The PDK used here is ASAP7 with modified .lib files: the timing, capacitance and power values were changed, while the .lef, .gds and wire RC files are unchanged. All results below are for the modified .lib, and differ from what the original PDK gives.

==> src/rtl/lock_pkg.sv <==
// Shared types and helpers for the combination lock.
package lock_pkg;

  localparam int DIGIT_W  = 2;
  localparam int CODE_LEN = 4;
  localparam int NUM_BTN  = 4;

  typedef enum logic [1:0] {
    IDLE,
    ENTRY,
    UNLOCKED,
    LOCKOUT
  } state_e;

  // Decoded button pulse: valid only when exactly one button fired.
  typedef struct packed {
    logic               valid;
    logic [DIGIT_W-1:0] idx;
  } btn_dec_t;

  function automatic btn_dec_t onehot_idx(input logic [NUM_BTN-1:0] p);
    btn_dec_t r;
    r = '0;
    case (p)
      4'b0001: begin r.valid = 1'b1; r.idx = 2'd0; end
      4'b0010: begin r.valid = 1'b1; r.idx = 2'd1; end
      4'b0100: begin r.valid = 1'b1; r.idx = 2'd2; end
      4'b1000: begin r.valid = 1'b1; r.idx = 2'd3; end
      default: r = '0;
    endcase
    return r;
  endfunction

endpackage

==> src/rtl/cycle_timer.sv <==
// Loadable down-counter; done is high while the count sits at zero.
module cycle_timer #(
  parameter int W = 8
) (
  input  logic         clk,
  input  logic         rst_n,
  input  logic         load,
  input  logic [W-1:0] load_val,
  output logic         done
);

  logic [W-1:0] count;

  // Load wins; otherwise count down and park at zero.
  always_ff @(posedge clk) begin
    if (!rst_n)              count <= '0;
    else if (load)           count <= load_val;
    else if (count != '0)    count <= count - 1'b1;
  end

  assign done = (count == '0);

endmodule

==> src/rtl/combo_lock_fsm.sv <==
// Four-digit combination lock driven by debounced one-shot button pulses.
module combo_lock_fsm
  import lock_pkg::*;
#(
  parameter logic [7:0] CODE           = 8'b11_10_01_00,
  parameter int         MAX_FAIL       = 3,
  parameter int         UNLOCK_CYCLES  = 100_000_000,
  parameter int         LOCKOUT_CYCLES = 500_000_000,
  parameter int         ENTRY_TIMEOUT  = 300_000_000
) (
  input  logic       clk,
  input  logic       rst_n,
  input  logic [3:0] btn_pulse,
  output logic       unlocked,
  output logic       locked_out,
  output logic       err_pulse,
  output logic [2:0] digit_count,
  output logic [1:0] fail_count
);

  localparam int MAX_UL  = (UNLOCK_CYCLES > LOCKOUT_CYCLES) ? UNLOCK_CYCLES : LOCKOUT_CYCLES;
  localparam int MAX_CYC = (MAX_UL > ENTRY_TIMEOUT) ? MAX_UL : ENTRY_TIMEOUT;
  localparam int TW      = $clog2(MAX_CYC) + 1;

  // Timer counts N-1 down to 0, so a timed state spans exactly N cycles.
  localparam logic [TW-1:0] LD_UNLOCK = TW'(UNLOCK_CYCLES - 1);
  localparam logic [TW-1:0] LD_LOCK   = TW'(LOCKOUT_CYCLES - 1);
  localparam logic [TW-1:0] LD_ENTRY  = TW'(ENTRY_TIMEOUT - 1);

  state_e        state;
  logic          mismatch;
  btn_dec_t      dec;
  logic          any_pulse, digit_bad, mm_next, last_digit, to_lock;
  logic [1:0]    fail_inc;
  logic          tmr_load, tmr_done;
  logic [TW-1:0] tmr_val;

  assign dec        = onehot_idx(btn_pulse);
  assign any_pulse  = |btn_pulse;
  // Multi-hot presses count as a digit but can never match.
  assign digit_bad  = !dec.valid || (dec.idx != CODE[{digit_count[1:0], 1'b0} +: DIGIT_W]);
  assign mm_next    = mismatch | digit_bad;
  assign last_digit = (digit_count == 3'(CODE_LEN - 1));
  assign fail_inc   = (fail_count == 2'(MAX_FAIL)) ? fail_count : fail_count + 2'd1;
  assign to_lock    = (fail_inc == 2'(MAX_FAIL));

  // Timer reload: every accepted digit restarts the entry timeout, and the
  // final digit arms the unlock or lockout duration.
  always_comb begin
    tmr_load = 1'b0;
    tmr_val  = LD_ENTRY;
    case (state)
      IDLE:  tmr_load = any_pulse;
      ENTRY: begin
        if (any_pulse) begin
          if (!last_digit) begin
            tmr_load = 1'b1;
          end else if (!mm_next) begin
            tmr_load = 1'b1;
            tmr_val  = LD_UNLOCK;
          end else if (to_lock) begin
            tmr_load = 1'b1;
            tmr_val  = LD_LOCK;
          end
        end
      end
      default: ;
    endcase
  end

  cycle_timer #(.W(TW)) u_timer (
    .clk      (clk),
    .rst_n    (rst_n),
    .load     (tmr_load),
    .load_val (tmr_val),
    .done     (tmr_done)
  );

  // Lock state machine with registered status outputs.
  always_ff @(posedge clk) begin
    if (!rst_n) begin
      state       <= IDLE;
      mismatch    <= 1'b0;
      unlocked    <= 1'b0;
      locked_out  <= 1'b0;
      err_pulse   <= 1'b0;
      digit_count <= '0;
      fail_count  <= '0;
    end else begin
      err_pulse <= 1'b0;
      case (state)
        IDLE: begin
          if (any_pulse) begin
            mismatch    <= digit_bad;
            digit_count <= 3'd1;
            state       <= ENTRY;
          end
        end
        ENTRY: begin
          // A pulse on the timeout edge still counts as a digit.
          if (any_pulse) begin
            if (last_digit) begin
              digit_count <= '0;
              mismatch    <= 1'b0;
              if (!mm_next) begin
                state      <= UNLOCKED;
                unlocked   <= 1'b1;
                fail_count <= '0;
              end else begin
                err_pulse  <= 1'b1;
                fail_count <= fail_inc;
                if (to_lock) begin
                  state      <= LOCKOUT;
                  locked_out <= 1'b1;
                end else begin
                  state <= IDLE;
                end
              end
            end else begin
              mismatch    <= mm_next;
              digit_count <= digit_count + 3'd1;
            end
          end else if (tmr_done) begin
            state       <= IDLE;
            digit_count <= '0;
            mismatch    <= 1'b0;
          end
        end
        UNLOCKED: begin
          if (tmr_done) begin
            state    <= IDLE;
            unlocked <= 1'b0;
          end
        end
        LOCKOUT: begin
          if (tmr_done) begin
            state      <= IDLE;
            locked_out <= 1'b0;
            fail_count <= '0;
          end
        end
        default: state <= IDLE;
      endcase
    end
  end

endmodule

==> config.mk <==
export PLATFORM = asap7
export DESIGN_NAME = combo_lock_fsm
export DESIGN_NICKNAME = d
export VERILOG_FILES = /design/src/rtl/lock_pkg.sv /design/src/rtl/cycle_timer.sv /design/src/rtl/combo_lock_fsm.sv
export SDC_FILE = /design/constraint.sdc
export NUM_CORES = 1
export LEC_CHECK = 0
export ABC_CLOCK_PERIOD_IN_PS = 394
export BUFFER_PORTS_ARGS = -buffer_cell BUFx3_ASAP7_75t_R
export CAP_MARGIN = 15
export CORE_MARGIN = 2.5
export CORE_UTILIZATION = 30
export CORNER = TC
export DETAILED_ROUTE_END_ITERATION = 7
export SKIP_LAST_GASP = 1
export SYNTH_ARGS = -nofsm -noshare
export SYNTH_HDL_FRONTEND = slang
export SYNTH_SLANG_ARGS = --single-unit
export TC_NLDM_LIB_FILES = /design/modified/asap7sc7p5t_AO_RVT_TT_nldm_211120.lib /design/modified/asap7sc7p5t_INVBUF_RVT_TT_nldm_220122.lib /design/modified/asap7sc7p5t_OA_RVT_TT_nldm_211120.lib /design/modified/asap7sc7p5t_SIMPLE_RVT_TT_nldm_211120.lib /design/modified/asap7sc7p5t_SEQ_RVT_TT_nldm_220123.lib
==> constraint.sdc <==
# times in ps, capacitances in fF
create_clock -name clk -period 394 [get_ports clk]
set_input_delay 98.5 -clock clk [delete_from_list [all_inputs] [get_ports clk]]
set_output_delay 98.5 -clock clk [all_outputs]
set_load 3 [all_outputs]
==> asap7_excerpts/config.mk <==
# Excerpt of asap7/config.mk
# A value set with ?= is a default, which the design's own settings replace.
export DONT_USE_CELLS          = *x1p*_ASAP7* *xp*_ASAP7*
export DONT_USE_CELLS          += SDF* ICG*
export PLACE_DENSITY ?= 0.60
export MIN_ROUTING_LAYER       ?= M2
export MIN_CLK_ROUTING_LAYER   ?= M4
export MAX_ROUTING_LAYER       ?= M7
==> asap7_excerpts/tech.lef <==
# Excerpt of asap7/lef/asap7_tech_1x_201209.lef
LAYER M2
  TYPE ROUTING ;
  DIRECTION HORIZONTAL ;
  WIDTH 0.018 ;
  PITCH 0.045 0.036 ;
END M2
LAYER M3
  TYPE ROUTING ;
  DIRECTION VERTICAL ;
  PITCH 0.036 ;
  WIDTH 0.018 ;
END M3
LAYER M4
  TYPE ROUTING ;
  DIRECTION HORIZONTAL ;
  PITCH 0.048 ;
  WIDTH 0.024 ;
END M4
LAYER M5
  TYPE ROUTING ;
  DIRECTION VERTICAL ;
  PITCH 0.048 ;
  WIDTH 0.024 ;
END M5
LAYER M6
  TYPE ROUTING ;
  DIRECTION HORIZONTAL ;
  PITCH 0.064 ;
  WIDTH 0.032 ;
END M6
LAYER M7
  TYPE ROUTING ;
  DIRECTION VERTICAL ;
  PITCH 0.064 ;
  WIDTH 0.032 ;
  TYPE ROUTING ;
  DIRECTION VERTICAL ;
END M7
# Excerpt of asap7/lef/asap7sc7p5t_28_R_1x_220121a.lef
SITE asap7sc7p5t
  CLASS CORE ;
  SIZE 0.054 BY 0.270 ;
END asap7sc7p5t
==> asap7_excerpts/setRC.tcl <==
# Excerpt of asap7/setRC.tcl
# kohm/um and fF/um, for estimates until the routed wires are extracted.
set_layer_rc -layer M2 -resistance 4.62311E-02 -capacitance 1.84542E-01
set_layer_rc -layer M3 -resistance 3.63251E-02 -capacitance 1.53955E-01
set_layer_rc -layer M4 -resistance 2.03083E-02 -capacitance 1.89434E-01
set_layer_rc -layer M5 -resistance 1.93005E-02 -capacitance 1.71593E-01
set_layer_rc -layer M6 -resistance 1.18619E-02 -capacitance 1.76146E-01
set_layer_rc -layer M7 -resistance 1.25311E-02 -capacitance 1.47030E-01
set_wire_rc -signal -resistance 3.23151E-02 -capacitance 1.73323E-01
set_wire_rc -clock -resistance 5.13971E-02 -capacitance 1.44549E-01
==> asap7_excerpts/modified/cells.lib <==
/* Modified .lib (not the original ASAP7 values) */
/* Excerpt of the modified library that the flow read. It holds, for a selection of cell families,
   the type with the most total area after synthesis of the first run. Some cells of the worst setup
   path after layout of the first run are included. Some of that path's arcs have their delay table,
   with only the index points near the path's slews and loads. Where several tables fit an arc's
   edges, the slowest sets its delay; tables that set no delay on this path are left out. The other
   tables are samples, cut to their first index points. All files have the units and conditions of
   the first. Other cells, attributes and tables are omitted. */
/* /design/modified/asap7sc7p5t_AO_RVT_TT_nldm_211120.lib (modified) */
library (asap7sc7p5t_AO_RVT_TT_nldm_211120) {
  delay_model : table_lookup;
  capacitive_load_unit (1,ff);
  leakage_power_unit : "1pW";
  time_unit : "1ps";
  voltage_unit : "1V";
  nom_voltage : 0.7;
  lu_table_template (delay_template_7x7_x1) {
    variable_1 : input_net_transition;
    variable_2 : total_output_net_capacitance;
  }
  cell (AO21x1_ASAP7_75t_R) {
    area : 0.08748;
    leakage_power () {
      value : 94.6397;
    }
    pin (Y) {
      direction : output;
      function : "(A1 * A2) + (B)";
      timing () {
        related_pin : "A2";
        timing_sense : positive_unate;
        timing_type : combinational;
        cell_rise (delay_template_7x7_x1) {
          index_1 ("10, 20, 40");
          index_2 ("0.72, 1.44");
          values ( \
            "25.2943, 29.8408", \
            "29.2879, 33.8179", \
            "34.8231, 39.4726" \
          );
        }
      }
    }
    pin (A1) {
      direction : input;
      capacitance : 0.761754;
    }
    pin (A2) {
      direction : input;
      capacitance : 0.780927;
    }
    pin (B) {
      direction : input;
      capacitance : 0.78191;
    }
  }
}
/* /design/modified/asap7sc7p5t_INVBUF_RVT_TT_nldm_220122.lib (modified) */
library (asap7sc7p5t_INVBUF_RVT_TT_nldm_211120) {
  lu_table_template (delay_template_7x7_x1) {
    variable_1 : input_net_transition;
    variable_2 : total_output_net_capacitance;
  }
  cell (BUFx2_ASAP7_75t_R) {
    area : 0.0729;
    leakage_power () {
      value : 57.2989;
    }
    pin (Y) {
      direction : output;
      function : "A";
    }
    pin (A) {
      direction : input;
      capacitance : 0.59305;
    }
  }
  cell (BUFx6f_ASAP7_75t_R) {
    area : 0.1458;
    pin (Y) {
      direction : output;
      function : "A";
      timing () {
        related_pin : "A";
        timing_sense : positive_unate;
        timing_type : combinational;
        cell_rise (delay_template_7x7_x1) {
          index_1 ("10, 20, 40");
          index_2 ("2.88, 5.76");
          values ( \
            "18.7187, 21.4735", \
            "22.4871, 25.2307", \
            "28.1697, 30.9974" \
          );
        }
      }
    }
    pin (A) {
      direction : input;
      capacitance : 1.33519;
    }
  }
  cell (INVx1_ASAP7_75t_R) {
    area : 0.04374;
    leakage_power () {
      value : 29.1605;
    }
    pin (Y) {
      direction : output;
      function : "!A";
      timing () {
        related_pin : "A";
        timing_sense : negative_unate;
        timing_type : combinational;
        cell_rise (delay_template_7x7_x1) {
          index_1 ("5, 10, 20");
          index_2 ("0.72, 1.44, 2.88");
          values ( \
            "9.04837, 12.892, 20.4039", \
            "11.3962, 15.2168, 22.6799", \
            "15.1871, 20.0019, 27.7256" \
          );
        }
      }
    }
    pin (A) {
      direction : input;
      capacitance : 0.68812;
    }
  }
}
/* /design/modified/asap7sc7p5t_OA_RVT_TT_nldm_211120.lib (modified) */
library (asap7sc7p5t_OA_RVT_TT_nldm_211120) {
  lu_table_template (delay_template_7x7_x1) {
    variable_1 : input_net_transition;
    variable_2 : total_output_net_capacitance;
  }
  power_lut_template (power_template_7x7_x1) {
    variable_1 : input_transition_time;
    variable_2 : total_output_net_capacitance;
  }
  cell (OA21x2_ASAP7_75t_R) {
    area : 0.10206;
    leakage_power () {
      value : 80.0199;
    }
    pin (Y) {
      direction : output;
      function : "(A1 * B) + (A2 * B)";
      timing () {
        related_pin : "A1";
        timing_sense : positive_unate;
        timing_type : combinational;
        cell_rise (delay_template_7x7_x1) {
          index_1 ("5, 10");
          index_2 ("1.44, 2.88, 5.76");
          values ( \
            "18.09, 21.2529, 26.7426", \
            "19.3944, 22.5551, 28.0381" \
          );
        }
      }
      internal_power () {
        related_pin : "B";
        when : "(!A1 * A2)";
        rise_power (power_template_7x7_x1) {
          index_1 ("5, 10, 20");
          index_2 ("1.44, 2.88");
          values ( \
            "0.114993, 0.12055", \
            "0.112542, 0.117931", \
            "0.109771, 0.112267" \
          );
        }
      }
    }
    pin (A1) {
      direction : input;
      capacitance : 0.560231;
    }
    pin (A2) {
      direction : input;
      capacitance : 0.59074;
    }
    pin (B) {
      direction : input;
      capacitance : 0.578381;
    }
  }
}
/* /design/modified/asap7sc7p5t_SIMPLE_RVT_TT_nldm_211120.lib (modified) */
library (asap7sc7p5t_SIMPLE_RVT_TT_nldm_211120) {
  lu_table_template (delay_template_7x7_x1) {
    variable_1 : input_net_transition;
    variable_2 : total_output_net_capacitance;
  }
  power_lut_template (power_template_7x7_x1) {
    variable_1 : input_transition_time;
    variable_2 : total_output_net_capacitance;
  }
  cell (AND3x1_ASAP7_75t_R) {
    area : 0.08748;
    leakage_power () {
      value : 62.4712;
    }
    pin (Y) {
      direction : output;
      function : "(A * B * C)";
    }
    pin (A) {
      direction : input;
      capacitance : 0.613345;
    }
    pin (B) {
      direction : input;
      capacitance : 0.575136;
    }
    pin (C) {
      direction : input;
      capacitance : 0.574382;
    }
  }
  cell (AND3x4_ASAP7_75t_R) {
    area : 0.20412;
    pin (Y) {
      direction : output;
      function : "(A * B * C)";
      timing () {
        related_pin : "A";
        timing_sense : positive_unate;
        timing_type : combinational;
        cell_rise (delay_template_7x7_x1) {
          index_1 ("10, 20, 40");
          index_2 ("2.88, 5.76");
          values ( \
            "38.8542, 44.7524", \
            "43.0477, 49.1438", \
            "51.0525, 57.0759" \
          );
        }
      }
    }
    pin (A) {
      direction : input;
      capacitance : 1.03471;
    }
    pin (B) {
      direction : input;
      capacitance : 0.990957;
    }
    pin (C) {
      direction : input;
      capacitance : 1.02418;
    }
  }
  cell (AND5x2_ASAP7_75t_R) {
    area : 0.2916;
    pin (Y) {
      direction : output;
      function : "(A * B * C * D * E)";
      timing () {
        related_pin : "A";
        timing_sense : positive_unate;
        timing_type : combinational;
        cell_rise (delay_template_7x7_x1) {
          index_1 ("20, 40, 80");
          index_2 ("5.76, 11.52, 23.04");
          values ( \
            "64.4258, 83.4514, 117.903", \
            "71.9837, 91.0103, 125.507", \
            "82.3902, 101.959, 136.713" \
          );
        }
      }
    }
    pin (A) {
      direction : input;
      capacitance : 1.03731;
    }
    pin (B) {
      direction : input;
      capacitance : 0.98693;
    }
    pin (C) {
      direction : input;
      capacitance : 1.01693;
    }
    pin (D) {
      direction : input;
      capacitance : 0.985523;
    }
    pin (E) {
      direction : input;
      capacitance : 0.972331;
    }
  }
  cell (NAND2x1_ASAP7_75t_R) {
    area : 0.08748;
    leakage_power () {
      value : 45.6178;
    }
    pin (Y) {
      direction : output;
      function : "(!A) + (!B)";
      timing () {
        related_pin : "A";
        timing_sense : negative_unate;
        timing_type : combinational;
        cell_rise (delay_template_7x7_x1) {
          index_1 ("5, 10, 20");
          index_2 ("0.72, 1.44");
          values ( \
            "9.96202, 12.8076", \
            "11.6088, 14.5478", \
            "15.1207, 18.0043" \
          );
        }
      }
    }
    pin (A) {
      direction : input;
      capacitance : 1.34665;
    }
    pin (B) {
      direction : input;
      capacitance : 1.34685;
    }
  }
  cell (NOR2x1_ASAP7_75t_R) {
    area : 0.08748;
    leakage_power () {
      value : 52.5202;
    }
    pin (Y) {
      direction : output;
      function : "(!A * !B)";
      timing () {
        related_pin : "A";
        timing_sense : negative_unate;
        timing_type : combinational;
        cell_rise (delay_template_7x7_x1) {
          index_1 ("5, 10");
          index_2 ("0.72, 1.44, 2.88");
          values ( \
            "11.4902, 14.9637, 21.8065", \
            "13.3517, 16.8526, 23.731" \
          );
        }
      }
    }
    pin (A) {
      direction : input;
      capacitance : 1.08147;
    }
    pin (B) {
      direction : input;
      capacitance : 1.09855;
    }
  }
  cell (OR3x1_ASAP7_75t_R) {
    area : 0.08748;
    leakage_power () {
      value : 50.3811;
    }
    pin (Y) {
      direction : output;
      function : "(A) + (B) + (C)";
      timing () {
        related_pin : "A";
        timing_sense : positive_unate;
        timing_type : combinational;
        cell_rise (delay_template_7x7_x1) {
          index_1 ("5, 10, 20");
          index_2 ("0.72, 1.44, 2.88");
          values ( \
            "14.6352, 18.0015, 24.3988", \
            "16.4784, 19.8384, 26.2458", \
            "19.6409, 23.009, 29.4235" \
          );
        }
      }
    }
    pin (A) {
      direction : input;
      capacitance : 0.644745;
    }
    pin (B) {
      direction : input;
      capacitance : 0.602838;
    }
    pin (C) {
      direction : input;
      capacitance : 0.603149;
    }
  }
  cell (XNOR2x1_ASAP7_75t_R) {
    area : 0.17496;
    pin (Y) {
      direction : output;
      function : "(A * B) + (!A * !B)";
      timing () {
        related_pin : "B";
        timing_sense : positive_unate;
        timing_type : combinational;
        when : "A";
        cell_rise (delay_template_7x7_x1) {
          index_1 ("10, 20, 40");
          index_2 ("0.72, 1.44, 2.88");
          values ( \
            "28.9205, 31.8505, 36.8574", \
            "32.1886, 35.0491, 40.0709", \
            "37.4519, 40.4378, 45.6143" \
          );
        }
      }
    }
    pin (A) {
      direction : input;
      capacitance : 1.42839;
    }
    pin (B) {
      direction : input;
      capacitance : 1.42537;
    }
  }
  cell (XNOR2x2_ASAP7_75t_R) {
    area : 0.16038;
    leakage_power () {
      value : 165.576;
    }
    pin (Y) {
      direction : output;
      function : "(A * B) + (!A * !B)";
      internal_power () {
        related_pin : "B";
        when : "!A";
        rise_power (power_template_7x7_x1) {
          index_1 ("5, 10, 20");
          index_2 ("1.44, 2.88, 5.76");
          values ( \
            "0.293815, 0.298517, 0.303139", \
            "0.291439, 0.295947, 0.300399", \
            "0.287941, 0.292449, 0.297154" \
          );
        }
      }
    }
    pin (A) {
      direction : input;
      capacitance : 0.914296;
    }
    pin (B) {
      direction : input;
      capacitance : 0.883927;
    }
  }
}
/* /design/modified/asap7sc7p5t_SEQ_RVT_TT_nldm_220123.lib (modified) */
library (asap7sc7p5t_SEQ_RVT_TT_nldm_220123) {
  lu_table_template (delay_template_7x7) {
    variable_1 : input_net_transition;
    variable_2 : total_output_net_capacitance;
  }
  power_lut_template (passive_power_template_7x1) {
    variable_1 : input_transition_time;
  }
  cell (DFFHQNx1_ASAP7_75t_R) {
    area : 0.2916;
    leakage_power () {
      value : 151.626;
    }
    pin (QN) {
      direction : output;
      function : "IQN";
      timing () {
        related_pin : "CLK";
        timing_sense : non_unate;
        timing_type : rising_edge;
        cell_rise (delay_template_7x7) {
          index_1 ("40, 80");
          index_2 ("0.72, 1.44, 2.88");
          values ( \
            "62.4247, 67.7461, 76.4039", \
            "70.542, 75.8426, 84.5057" \
          );
        }
      }
    }
    pin (CLK) {
      direction : input;
      capacitance : 0.536452;
      internal_power () {
        when : "(!D * !QN)";
        fall_power (passive_power_template_7x1) {
          index_1 ("5, 10");
          values ( \
            "0.568099, 0.564701" \
          );
        }
      }
    }
    pin (D) {
      direction : input;
      capacitance : 0.631469;
    }
    ff (IQN,IQNN) {
      clocked_on : "CLK";
      next_state : "!D";
    }
  }
}
The following results are with the modified .lib, not the original.
The excerpt's cells in the synthesized netlist of the first run
{"cell_type": "DFFHQNx1", "n": 41, "total_area_um2": 11.956}
{"cell_type": "XNOR2x2", "n": 23, "total_area_um2": 3.689}
{"cell_type": "OA21x2", "n": 28, "total_area_um2": 2.858}
{"cell_type": "AND3x1", "n": 31, "total_area_um2": 2.712}
{"cell_type": "AO21x1", "n": 13, "total_area_um2": 1.137}
{"cell_type": "INVx1", "n": 20, "total_area_um2": 0.875}
{"cell_type": "OR3x1", "n": 8, "total_area_um2": 0.700}
{"cell_type": "NAND2x1", "n": 6, "total_area_um2": 0.525}
{"cell_type": "XNOR2x1", "n": 3, "total_area_um2": 0.525}
{"cell_type": "BUFx2", "n": 6, "total_area_um2": 0.437}
{"cell_type": "AND3x4", "n": 2, "total_area_um2": 0.408}
{"cell_type": "AND5x2", "n": 1, "total_area_um2": 0.292}
{"cell_type": "BUFx6f", "n": 2, "total_area_um2": 0.292}
{"cell_type": "NOR2x1", "n": 3, "total_area_um2": 0.262}
{"cell_type": "other types (19)", "n": 65, "total_area_um2": 6.809}
{"cell_type": "all cells", "n": 252, "total_area_um2": 33.476}

Cell delays on the worst setup path of the routed design of the first run
With extracted wires. A load is pins plus wire; the timer also models wire resistance, so a delay can differ from the table's value at that load.
{"block": "layout_launch", "path_type": "reg2reg", "launch_clk_at_ps": 64.1}
{"cell_type": "DFFHQNx1", "arc": "CLK->QN", "edges": "rise->rise", "wire_delay_in_ps": 0.0, "in_slew_ps": 42.8, "output_load_fF": 1.45, "arc_delay_ps": 68.3}
{"cell_type": "AND4x2", "arc": "C->Y", "edges": "rise->rise", "wire_delay_in_ps": 0.1, "in_slew_ps": 27.0, "output_load_fF": 1.92, "arc_delay_ps": 59.5}
{"cell_type": "AND5x2", "arc": "A->Y", "edges": "rise->rise", "wire_delay_in_ps": 0.1, "in_slew_ps": 27.6, "output_load_fF": 2.21, "arc_delay_ps": 55.5}
{"cell_type": "BUFx6f", "arc": "A->Y", "edges": "rise->rise", "wire_delay_in_ps": 0.3, "in_slew_ps": 28.8, "output_load_fF": 2.77, "arc_delay_ps": 24.8}
{"cell_type": "AND3x4", "arc": "A->Y", "edges": "rise->rise", "wire_delay_in_ps": 0.3, "in_slew_ps": 10.3, "output_load_fF": 4.43, "arc_delay_ps": 42.0}
{"cell_type": "AND3x4", "arc": "A->Y", "edges": "rise->rise", "wire_delay_in_ps": 0.3, "in_slew_ps": 26.6, "output_load_fF": 2.07, "arc_delay_ps": 43.9}
{"cell_type": "XNOR2x1", "arc": "B->Y", "edges": "rise->rise", "wire_delay_in_ps": 0.1, "in_slew_ps": 18.2, "output_load_fF": 0.92, "arc_delay_ps": 32.4}
{"cell_type": "AO21x1", "arc": "A2->Y", "edges": "rise->rise", "wire_delay_in_ps": 0.1, "in_slew_ps": 36.0, "output_load_fF": 0.79, "arc_delay_ps": 34.1}
{"cell_type": "AND3x2", "arc": "B->Y", "edges": "rise->rise", "wire_delay_in_ps": 0.1, "in_slew_ps": 16.8, "output_load_fF": 0.67, "arc_delay_ps": 41.2}
{"block": "layout_capture", "arrival_ps": 467.3, "required_ps": 444.6, "setup_slack_ps": -22.7}

The following results are with the modified .lib, not the original.
==> impl_metrics.env, run 1 <==
export IMPL_internal_power_mw=0.171
export IMPL_grt_start_max_net_pins=26
export IMPL_endpoints_failing_hold=0
export IMPL_outcome="finished with violations"
export IMPL_yosys_most_used_dff="DFFHQNx1_ASAP7_75t_R"
export IMPL_criticalPathCategory="flop to flop"
export IMPL_startpoint_type="flop"
export IMPL_clkSinkCount=41
export IMPL_initial_utilization=0.311
export IMPL_fmax_ghz=2.40
export IMPL_clkPwrFrac=0.302
export IMPL_antennaDiodeCount=0
export IMPL_detailed_route_wire_length_per_cell_um=1.60
export IMPL_synthesis_yosys_warnings=1
export IMPL_placementRows=38
export IMPL_place_port_buffers=13
export IMPL_drt_antenna_violating_nets=0
export IMPL_vias_per_cell=6.15
export IMPL_leak_pwr_nw=25.6
export IMPL_cts_htree_levels=2
export IMPL_layout_nets=330
export IMPL_worst_slew_pin_transition_ps=88.4
export IMPL_post_layout_total_power_mw=0.240
export IMPL_skew_ps=8.37
export IMPL_clock_root_buffer="BUFx2_ASAP7_75t_R"
export IMPL_timing_final_max_slew_violations=0
export IMPL_layout_setup_ws_ps=-22.7
export IMPL_net_switching_power_mw=0.0692
export IMPL_core_area_um2=107
export IMPL_place_detailed_hpwl_um=458
export IMPL_worst_skew_pair_late_latency_ps=68
export IMPL_tritoncts_clock_tree="built"
export IMPL_slew_limit_headroom=0.724
export IMPL_synth_area_per_cell_um2=0.133
export IMPL_worstSetupStartpoint="u_timer.count[2]"
export IMPL_drt_initial_drc_count=43
export IMPL_layout_overhead_on_the_synthesized_area_pct=28.2
export IMPL_synthesis_nets=258
export IMPL_timing_hold_worst_class="primary input to flop"
export IMPL_yosys_register_bits=41
export IMPL_setup_viol=26
export IMPL_drt_pre_antenna_iters=3
export IMPL_chipWidth_um=15.6
export IMPL_synth_yosys_seq_area_share=0.357
export IMPL_worstRegToRegCells=8
export IMPL_switching_fraction=0.288
export IMPL_finalWorstPathRequiredPeriod_ps=417
export IMPL_cp_end_kind="flop"
export IMPL_place_congestion=0.531
export IMPL_die_area_um2=242
export IMPL_fillCellCount=509
export IMPL_via_count_of_the_first_global_routing_pass=2310
export IMPL_cp_endpoint="u_timer.count[28]"
export IMPL_worst_ir_drop_on_vdd_v=0.00245
export IMPL_crit_fanout=5
export IMPL_postSynth_asyncResetShare=0
export IMPL_drt_wl_total_um=642
export IMPL_die_height_um=15.6
export IMPL_grt_ovfl_total=0
export IMPL_power_frac_comb=0.167
export IMPL_synth_cell_area_um2=33.5
export IMPL_post_route_cells_drive_above_1_share=0.572
export IMPL_sequentialPowerShare=0.531
export IMPL_setup_slack_after_placement_ps=-35.2
export IMPL_grt_first_pass_wirelength_um=1050
export IMPL_number_of_buffers_between_clock_root_and_the_deepest_sink=2
export IMPL_yosys_cell_types_count=33
export IMPL_timing_critical_path_arrival_ps=467
export IMPL_failed_checks="setup timing"
export IMPL_path_clk_slew_ps=50
export IMPL_drt_drc_violations_left=0
export IMPL_grt_total_usage=0.0319
export IMPL_reg2reg_slack_ps=-23
export IMPL_route_vias_total=2467
export IMPL_cts_buffers=5
export IMPL_regToRegStartpoint="u_timer.count[2]"
export IMPL_post_route_period_util=1.06
export IMPL_power_per_cell_area_nw_per_um2=5590
export IMPL_boundaryPins=14
export IMPL_rsz0062_at_grt="yes"
export IMPL_cap_viol_max_count=0
export IMPL_critPathRequiredTime_ps=445
export IMPL_crit_reg_reg_endpoint="u_timer.count[28]"
export IMPL_syn_instance_count=252
==> flip-flops by register name, summed over array words and instances, names as in the netlist <==
signal and flops:
u_timer.count 30, locked_out 1, state 2, unlocked 1, fail_count 2, mismatch 1
digit_count 3, err_pulse 1
==> worst min path at each step <==
stage,from,slack (ps),cells after the start,to
after floorplan,u_timer.count[29],76,2,u_timer.count[29]
after global placement,locked_out,74,2,locked_out
after detailed placement,locked_out,74,2,locked_out
after CTS,rst_n,65,2,state[0]
after global routing,rst_n,63,2,state[0]
final,rst_n,65,2,state[0]
==> cells in the mapped netlist (2+ instances only) <==
cell type | number | area share
XNOR2x1_ASAP7_75t_R | 3 | 0.016
AND3x4_ASAP7_75t_R | 2 | 0.012
BUFx6f_ASAP7_75t_R | 2 | 0.0087
NOR2x1_ASAP7_75t_R | 3 | 0.0078
OAI21x1_ASAP7_75t_R | 2 | 0.0070
OA211x2_ASAP7_75t_R | 3 | 0.010
XNOR2x2_ASAP7_75t_R | 23 | 0.11
OR3x1_ASAP7_75t_R | 8 | 0.021
AND5x1_ASAP7_75t_R | 4 | 0.014
INVx1_ASAP7_75t_R | 20 | 0.026
AND4x1_ASAP7_75t_R | 7 | 0.021
AND2x2_ASAP7_75t_R | 23 | 0.060
DFFHQNx1_ASAP7_75t_R | 41 | 0.36
NAND2x1_ASAP7_75t_R | 6 | 0.016
OR2x2_ASAP7_75t_R | 3 | 0.0078
NAND3x1_ASAP7_75t_R | 2 | 0.0096
OA21x2_ASAP7_75t_R | 28 | 0.085
OR4x1_ASAP7_75t_R | 2 | 0.0061
AND3x1_ASAP7_75t_R | 31 | 0.081
AOI21x1_ASAP7_75t_R | 2 | 0.0070
BUFx2_ASAP7_75t_R | 6 | 0.013
BUFx3_ASAP7_75t_R | 3 | 0.0078
AO21x1_ASAP7_75t_R | 13 | 0.034
AND4x2_ASAP7_75t_R | 6 | 0.021
==> layout by cell type, fill, tap and decap left out, drive strengths merged <==
| master | count |
|---|---|
| OAI21 | 2 |
| OA21 | 28 |
| XOR2 | 1 |
| AO33 | 1 |
| AO32 | 1 |
| OR5 | 1 |
| AND2 | 23 |
| OA211 | 3 |
| NAND3 | 2 |
| AOI21 | 2 |
| NAND2 | 7 |
| AND3 | 34 |
| AND5 | 5 |
| OAI22 | 1 |
| AO21 | 13 |
| DFFHQN | 41 |
| XNOR2 | 26 |
| NOR2 | 3 |
| OA22 | 1 |
| AND4 | 13 |
| OR2 | 3 |
| OR3 | 8 |
| BUF | 84 |
| OR4 | 2 |
| INV | 20 |
==> routing by layer <==
layer	vias to the layer above	track usage	routed length, µm	share of wire
M2	1361	0.0694	274	0.43
M6	0	0	0	0
M1	1017	-	-	-
M4	9	0.0189	58	0.090
M7	-	0	0	0
M3	80	0.0608	302	0.47
M5	0	0.00637	6	0.0093
==> logic make-up (layout without fill, tap and decap cells) <==
| group | count (synthesis) | count (layout) | synth area share |
|---|---|---|---|
| AO/OA/AOI/OAI | 52 | 52 | 0.160 |
| XOR/XNOR | 27 | 27 | 0.131 |
| buffers and inverters | 32 | 104 | 0.0592 |
| flip-flops | 41 | 41 | 0.357 |
| AND/OR/NAND/NOR | 100 | 101 | 0.293 |
==> power groups by stage <==
stage,logic [mW],registers [mW],clock network [mW]
6_report,0.0401,0.127,0.0725
5_1_grt,0.0425,0.128,0.0778
4_1_cts,0.0380,0.128,0.0740
3_5_place_dp,0.0370,0.133,0
3_3_place_gp,0.0371,0.133,0
2_1_floorplan,0.0260,0.133,0
==> critical path, stage by stage, from the launching register on <==
cell and delay [ps]:
DFFHQNx1_ASAP7_75t_R 68, AND4x2_ASAP7_75t_R 60, AND5x2_ASAP7_75t_R 56, BUFx6f_ASAP7_75t_R 25, AND3x4_ASAP7_75t_R 42, AND3x4_ASAP7_75t_R 44
XNOR2x1_ASAP7_75t_R 32, AO21x1_ASAP7_75t_R 34, AND3x2_ASAP7_75t_R 41
==> what timing repair did <==
action / 4_1_cts / 5_1_grt
pin swaps: 3 / 24
endpoints found under the hold margin: 0 / 0
setup buffers: 7 / 12
hold buffers: 0 / 0
setup endpoints to repair: 30 / 33
cloned: 0 / 2
resized for setup: 7 / 8
==> layout make-up <==
| class | count | area (µm²) | area share |
|---|---|---|---|
| Multi-Input combinational cell | 180 | 20.0 | 0.467 |
| Timing Repair Buffer | 76 | 7.00 | 0.163 |
| Tap cell | 76 | 2.22 | 0.0516 |
| Sequential cell | 41 | 12.0 | 0.279 |
| Clock buffer | 8 | 0.802 | 0.0187 |
| Inverter | 20 | 0.904 | 0.0211 |
==> per-stage QoR <==
stage / hold slack [ps] / utilization / setup TNS [ps] / cell area [µm²] / std cells
after floorplan: 75.8 / - / -290 / 33.7 / 252
after global placement: 74.0 / 0.368 / -473 / 39.6 / 372
after detailed placement: 74.4 / 0.368 / -504 / 39.6 / 372
after CTS: 65.1 / 0.384 / -217 / 41.3 / 387
after global routing: 62.7 / 0.399 / -614 / 42.9 / 401
final: 65.2 / 0.399 / -311 / 42.9 / 401
Note: power is estimated with default switching activity, not from simulation.
==> run 2, diff against run 1 <==
Settings changed: BUFFER_PORTS_ARGS -buffer_cell BUFx3_ASAP7_75t_R to not set, CELL_PAD_IN_SITES_DETAIL_PLACEMENT set to 1, CELL_PAD_IN_SITES_GLOBAL_PLACEMENT set to 1, DONT_BUFFER_PORTS set to 1, PLACE_DENSITY_LB_ADDON set to 0.1.
The following results are with the modified .lib, not the original.
==> run 2 against run 1 <==
Effect of this change: the flow still finishes with violations (setup timing); combinational power down 10%; worst hold slack worse by 46 ps; register-to-register slack better by 2 ps; non-clock buffer count down 24; design area down 5.8%; utilization down 2.3 points; critical path depth down 1; critical path type unchanged; critical endpoint is now u_timer.count[25]; largest cell class unchanged.
==> impl_metrics.env, run 2 (synthesized netlist as in run 1, its figures left out) <==
export IMPL_drt_drc_violations_left=0
export IMPL_layout_setup_ws_ps=-20.5
export IMPL_multi_input_area_um2=19.8
export IMPL_die_height_um=15.6
export IMPL_reg_largest_list="u_timer.count (30), digit_count (3)"
export IMPL_layout_overhead_on_the_synthesized_area_pct=20.8
export IMPL_post_route_period_util=1.05
export IMPL_timing_hold_worst_class="primary input to flop"
export IMPL_endpoints_failing_hold=0
export IMPL_die_area_um2=242
export IMPL_number_of_buffers_between_clock_root_and_the_deepest_sink=2
export IMPL_ff_latch_area_um2=12.0
export IMPL_m3RoutedLength_um=312
export IMPL_timing_critical_path_arrival_ps=466
export IMPL_boundaryPins=14
export IMPL_worst_ir_drop_on_vdd_v=0.00173
export IMPL_route_vias_total=2304
export IMPL_outcome="finished with violations"
export IMPL_leak_pwr_nw=23.6
export IMPL_finalWorstPathRequiredPeriod_ps=415
export IMPL_clock_root_buffer="BUFx2_ASAP7_75t_R"
export IMPL_drt_pre_antenna_iters=3
export IMPL_detailed_route_wire_length_per_cell_um=1.86
export IMPL_fillCellCount=649
export IMPL_placementRows=38
export IMPL_place_port_buffers=0
export IMPL_chipWidth_um=15.6
export IMPL_criticalPathCategory="flop to flop"
export IMPL_fmax_ghz=2.41
export IMPL_worst_skew_pair_late_latency_ps=68
export IMPL_cap_viol_max_count=0
export IMPL_rsz0062_at_grt="yes"
export IMPL_worstPathCellList="AND4x2 -> AND5x2 -> AND4x2 -> BUFx3 -> AND3x1 -> XNOR2x2 -> AND3x1"
export IMPL_drt_antenna_violating_nets=0
export IMPL_via_count_of_the_first_global_routing_pass=2250
export IMPL_worstSetupStartpoint="u_timer.count[1]"
export IMPL_crit_fanout=3
export IMPL_drt_wl_total_um=701
export IMPL_layout_nets=306
export IMPL_slowest_cell_on_the_critical_path="AND4x2_ASAP7_75t_R"
export IMPL_initial_utilization=0.311
export IMPL_m2Wirelength_um=332
export IMPL_core_area_um2=107
export IMPL_grt_total_usage=0.0340
export IMPL_power_per_cell_area_nw_per_um2=5770
export IMPL_place_congestion=0.549
export IMPL_slew_limit_headroom=0.695
export IMPL_setup_viol=27
export IMPL_regToRegStartpoint="u_timer.count[1]"
export IMPL_layout_cells_most_common="BUFx3_ASAP7_75t_R"
export IMPL_drt_initial_drc_count=38
export IMPL_worst_slew_pin_transition_ps=97.7
export IMPL_antennaDiodeCount=0
export IMPL_tritoncts_clock_tree="built"
export IMPL_failed_checks="setup timing"
export IMPL_grt_first_pass_wirelength_um=1080
export IMPL_timing_final_max_slew_violations=0
export IMPL_place_detailed_hpwl_um=514
export IMPL_post_route_cells_drive_above_1_share=0.538
export IMPL_layout_cells_most_common_list="BUFx3_ASAP7_75t_R (47), DFFHQNx1_ASAP7_75t_R (41), OA21x2_ASAP7_75t_R (28)"
export IMPL_cp_end_kind="flop"
export IMPL_skew_ps=7.53
export IMPL_design_area_um2=40.4
export IMPL_largest_register_ffs=30
export IMPL_clkSinkCount=41
export IMPL_hold_start="rst_n"
export IMPL_grt_start_max_net_pins=35
export IMPL_vias_per_cell=6.11
export IMPL_critPathRequiredTime_ps=445
export IMPL_m4_length_um=42
export IMPL_cts_buffers=5
export IMPL_registers_top_by_ff_count="u_timer.count"
export IMPL_hold_worst_slack_ps=19.6
export IMPL_startpoint_type="flop"
export IMPL_grt_ovfl_total=0
export IMPL_postPlaceCellArea_um2=39.1
export IMPL_cts_htree_levels=2
export IMPL_path_clk_slew_ps=48
export IMPL_ctsHoldBuffers=0
export IMPL_setup_tns_final_ps=-314
export IMPL_critPathMaxStageDelay_ps=73
## run 2: cell types whose count changed in the layout (fill, tap and decap cells not counted)
cell and change:
BUFx4f_ASAP7_75t_R -1, INVx3_ASAP7_75t_R +2, AO21x2_ASAP7_75t_R +1, BUFx6f_ASAP7_75t_R -2, AND2x2_ASAP7_75t_R +2, AND2x4_ASAP7_75t_R -2
AND3x1_ASAP7_75t_R +1, AO21x1_ASAP7_75t_R -1, BUFx3_ASAP7_75t_R -23, AND3x4_ASAP7_75t_R -1
## run 2: worst paths after layout
path / endpoint / slack [ps] / cells after the start
hold reg to reg: fail_count[1] / 79 / 2
setup reg to reg: u_timer.count[25] / -21 / 7
setup / recovery: u_timer.count[25] / -21 / 7
hold / removal: u_timer.count[7] / 20 / 1
## run 2: worst max-delay path, delay by kind of cell (launching register included)
family | cells | cell delay [ps]
buffers and inverters | 1 | 32
xor gates and xnor gates | 1 | 34
DFF | 1 | 70
and+or+nand+nor | 5 | 262
## run 2: area by class of cell
type	instances	share of cell area
clock buffers	6	0.0141
clock inverters	2	0.00361
inverters	20	0.0224
multi-input cells	180	0.490
flip-flops and latches	41	0.296
well taps	76	0.0548
repair buffers	52	0.119
## run 2: stage by stage
stage          power, mW  utilization  setup WS [ps]  instances
6_report           0.233        0.376          -20.5        377
5_1_grt            0.240        0.376          -31.9        377
4_1_cts            0.234        0.373          -25.3        376
3_5_place_dp       0.168        0.364          -33.8        365
3_3_place_gp       0.168        0.364          -29.7        365
2_1_floorplan      0.159            -          -35.2        252
## run 2: power by group
part	switching [mW]	total [mW]	internal, mW
clock network	0.0485	0.0703	0.0218
registers	0.00328	0.127	0.124
logic	0.0184	0.0360	0.0175
total	0.0702	0.233	0.163
## run 2: layer usage
metal	track usage	vias up	part of all wire
M1	-	968	-
M2	0.0815	1276	0.47
M3	0.0609	45	0.45
M4	0.0156	15	0.060
M5	0.00784	0	0.019
M6	0	0	0
M7	0	-	0
## run 2: repair_timing
item | in CTS | in global routing
gates resized for setup | 2 | 5
setup buffers | 2 | 1
setup endpoints to repair | 33 | 37
pin swaps | 17 | 10
cloned | 1 | 0
==> run 3, diff against run 2 <==
Settings changed: CORE_MARGIN 2.5 to 1.2.
The following results are with the modified .lib, not the original.
==> run 3 against run 2 <==
Effect of this change: the run still ends with setup timing unresolved; critical path depth unchanged; maximum frequency down 1.3%; power down 1.8%.
==> impl_metrics.env, run 3 (synthesized netlist as in run 1, its figures left out) <==
export IMPL_worstSetupStartpoint="u_timer.count[0]"
export IMPL_slew_limit_headroom=0.640
export IMPL_rsz0062_at_grt="yes"
export IMPL_layout_setup_ws_ps=-26.0
export IMPL_crit_fanout=6
export IMPL_leak_pwr_nw=24.7
export IMPL_chipWidth_um=13.0
export IMPL_worst_slew_pin_transition_ps=115
export IMPL_cts_htree_levels=2
export IMPL_detailed_route_wire_length_per_cell_um=1.82
export IMPL_place_congestion=0.538
export IMPL_vias_per_cell=6.10
export IMPL_registers_top_by_ff_count="u_timer.count"
export IMPL_tritoncts_clock_tree="built"
export IMPL_grt_ovfl_total=0
export IMPL_initial_utilization=0.311
export IMPL_cap_viol_max_count=0
export IMPL_path_clk_slew_ps=49
export IMPL_criticalPathCategory="flop to flop"
export IMPL_die_area_um2=168
export IMPL_fmax_ghz=2.38
export IMPL_layout_cells_most_common_list="BUFx3_ASAP7_75t_R (42), DFFHQNx1_ASAP7_75t_R (41), OA21x2_ASAP7_75t_R (28)"
export IMPL_layout_nets=306
export IMPL_worst_skew_pair_late_latency_ps=66
export IMPL_endpoints_failing_hold=0
export IMPL_post_route_cells_drive_above_1_share=0.543
export IMPL_layout_cells_most_common="BUFx3_ASAP7_75t_R"
export IMPL_final_core_utilization=0.386
export IMPL_skew_ps=7.16
export IMPL_timing_critical_path_arrival_ps=469
export IMPL_cp_end_kind="flop"
export IMPL_drt_antenna_violating_nets=0
export IMPL_largest_register_ffs=30
export IMPL_ff_latch_area_um2=12.0
export IMPL_via_count_of_the_first_global_routing_pass=2317
export IMPL_finalWorstPathRequiredPeriod_ps=420
export IMPL_regToRegStartpoint="u_timer.count[0]"
export IMPL_grt_total_usage=0.0525
export IMPL_startpoint_type="flop"
export IMPL_fillCellCount=648
export IMPL_cts_buffers=5
export IMPL_layout_overhead_on_the_synthesized_area_pct=23.9
export IMPL_outcome="finished with violations"
export IMPL_place_detailed_hpwl_um=500
export IMPL_multi_input_area_um2=20.6
export IMPL_drt_drc_violations_left=0
export IMPL_reg_largest_list="u_timer.count (30), digit_count (3)"
export IMPL_setup_viol=27
export IMPL_core_area_um2=107
export IMPL_worst_hold_path_num_cells=1
export IMPL_hold_start="rst_n"
export IMPL_grt_start_max_net_pins=35
export IMPL_clock_root_buffer="BUFx2_ASAP7_75t_R"
export IMPL_drt_wl_total_um=683
export IMPL_worstRegToRegCells=7
export IMPL_boundaryPins=14
export IMPL_placementRows=38
export IMPL_place_port_buffers=0
export IMPL_post_route_period_util=1.07
export IMPL_die_height_um=13.0
export IMPL_critPathRequiredTime_ps=443
export IMPL_reg2reg_slack_ps=-26
export IMPL_m3RoutedLength_um=322
export IMPL_drt_initial_drc_count=36
export IMPL_drt_pre_antenna_iters=2
export IMPL_worst_ir_drop_on_vdd_v=0.00164
export IMPL_slowest_cell_on_the_critical_path="AND4x2_ASAP7_75t_R"
export IMPL_clkSinkCount=41
export IMPL_timing_hold_worst_class="primary input to flop"
export IMPL_number_of_buffers_between_clock_root_and_the_deepest_sink=2
export IMPL_antennaDiodeCount=0
export IMPL_m4_length_um=34
export IMPL_critPathMaxStageDelay_ps=74
export IMPL_route_vias_total=2293
export IMPL_power_per_cell_area_nw_per_um2=5530
export IMPL_timing_final_max_slew_violations=0
export IMPL_worstPathCellList="AND4x2 -> AND5x2 -> AND4x2 -> NAND2x2 -> AND3x1 -> XNOR2x2 -> AND3x1"
export IMPL_grt_first_pass_wirelength_um=1130
export IMPL_setup_slack_after_placement_ps=-30.5
export IMPL_failed_checks="setup timing"
export IMPL_m2Wirelength_um=317
run 3: cell types whose count changed in the layout (fill, tap and decap cells not counted), sizes merged:
cell,before,now
INV,22,21
run 3: power breakdown:
| group | switching, mW | internal (mW) | total [mW] |
|---|---|---|---|
| clock | 0.0447 | 0.0208 | 0.0655 |
| combinational | 0.0185 | 0.0178 | 0.0363 |
| sequential | 0.00361 | 0.124 | 0.127 |
| total | 0.0668 | 0.162 | 0.229 |
run 3: critical path, delay by kind of cell, from the launching register on:
kind,cells,cell delay [ps]
XOR/XNOR,1,42
AND/OR/NAND/NOR,6,289
flip-flops,1,70
run 3: worst paths after layout:
kind | end
min reg2reg | fail_count[1]
max | u_timer.count[17]
max reg2reg | u_timer.count[17]
min | u_timer.count[4]
run 3: metrics by stage:
stage / hold slack [ps] / std cells / TNS, ps / area, µm² / power (mW)
floorplan: 75.8 / 252 / -290 / 33.7 / 0.159
global placement: 80.6 / 360 / -565 / 38.8 / 0.167
detailed placement: 79.8 / 360 / -487 / 38.8 / 0.167
CTS: 17.1 / 375 / -529 / 41.3 / 0.233
global route: 12.8 / 376 / -722 / 41.5 / 0.238
finish: 20.0 / 376 / -423 / 41.5 / 0.229
run 3: routing by layer:
metal	up-vias	global-route usage	part of all wire
M7	-	0	0
M6	0	0	0
M5	0	0.00957	0.013
M4	10	0.0172	0.050
M3	43	0.104	0.47
M2	1273	0.124	0.46
M1	967	-	-
run 3: final cells by class:
type / count / area share
multi-input cells: 180 / 0.497
well taps: 76 / 0.0534
clock inverters: 1 / 0.00176
flip-flops and latches: 41 / 0.288
inverters: 20 / 0.0218
clock buffers: 6 / 0.0137
repair buffers: 52 / 0.124
run 3: what timing repair did:
item                       CTS  global route
gates cloned                 2             0
setup buffers                6             2
hold buffers                 0             0
pin swaps                   25            13
setup endpoints to repair   35            37
gates resized for setup     19             2
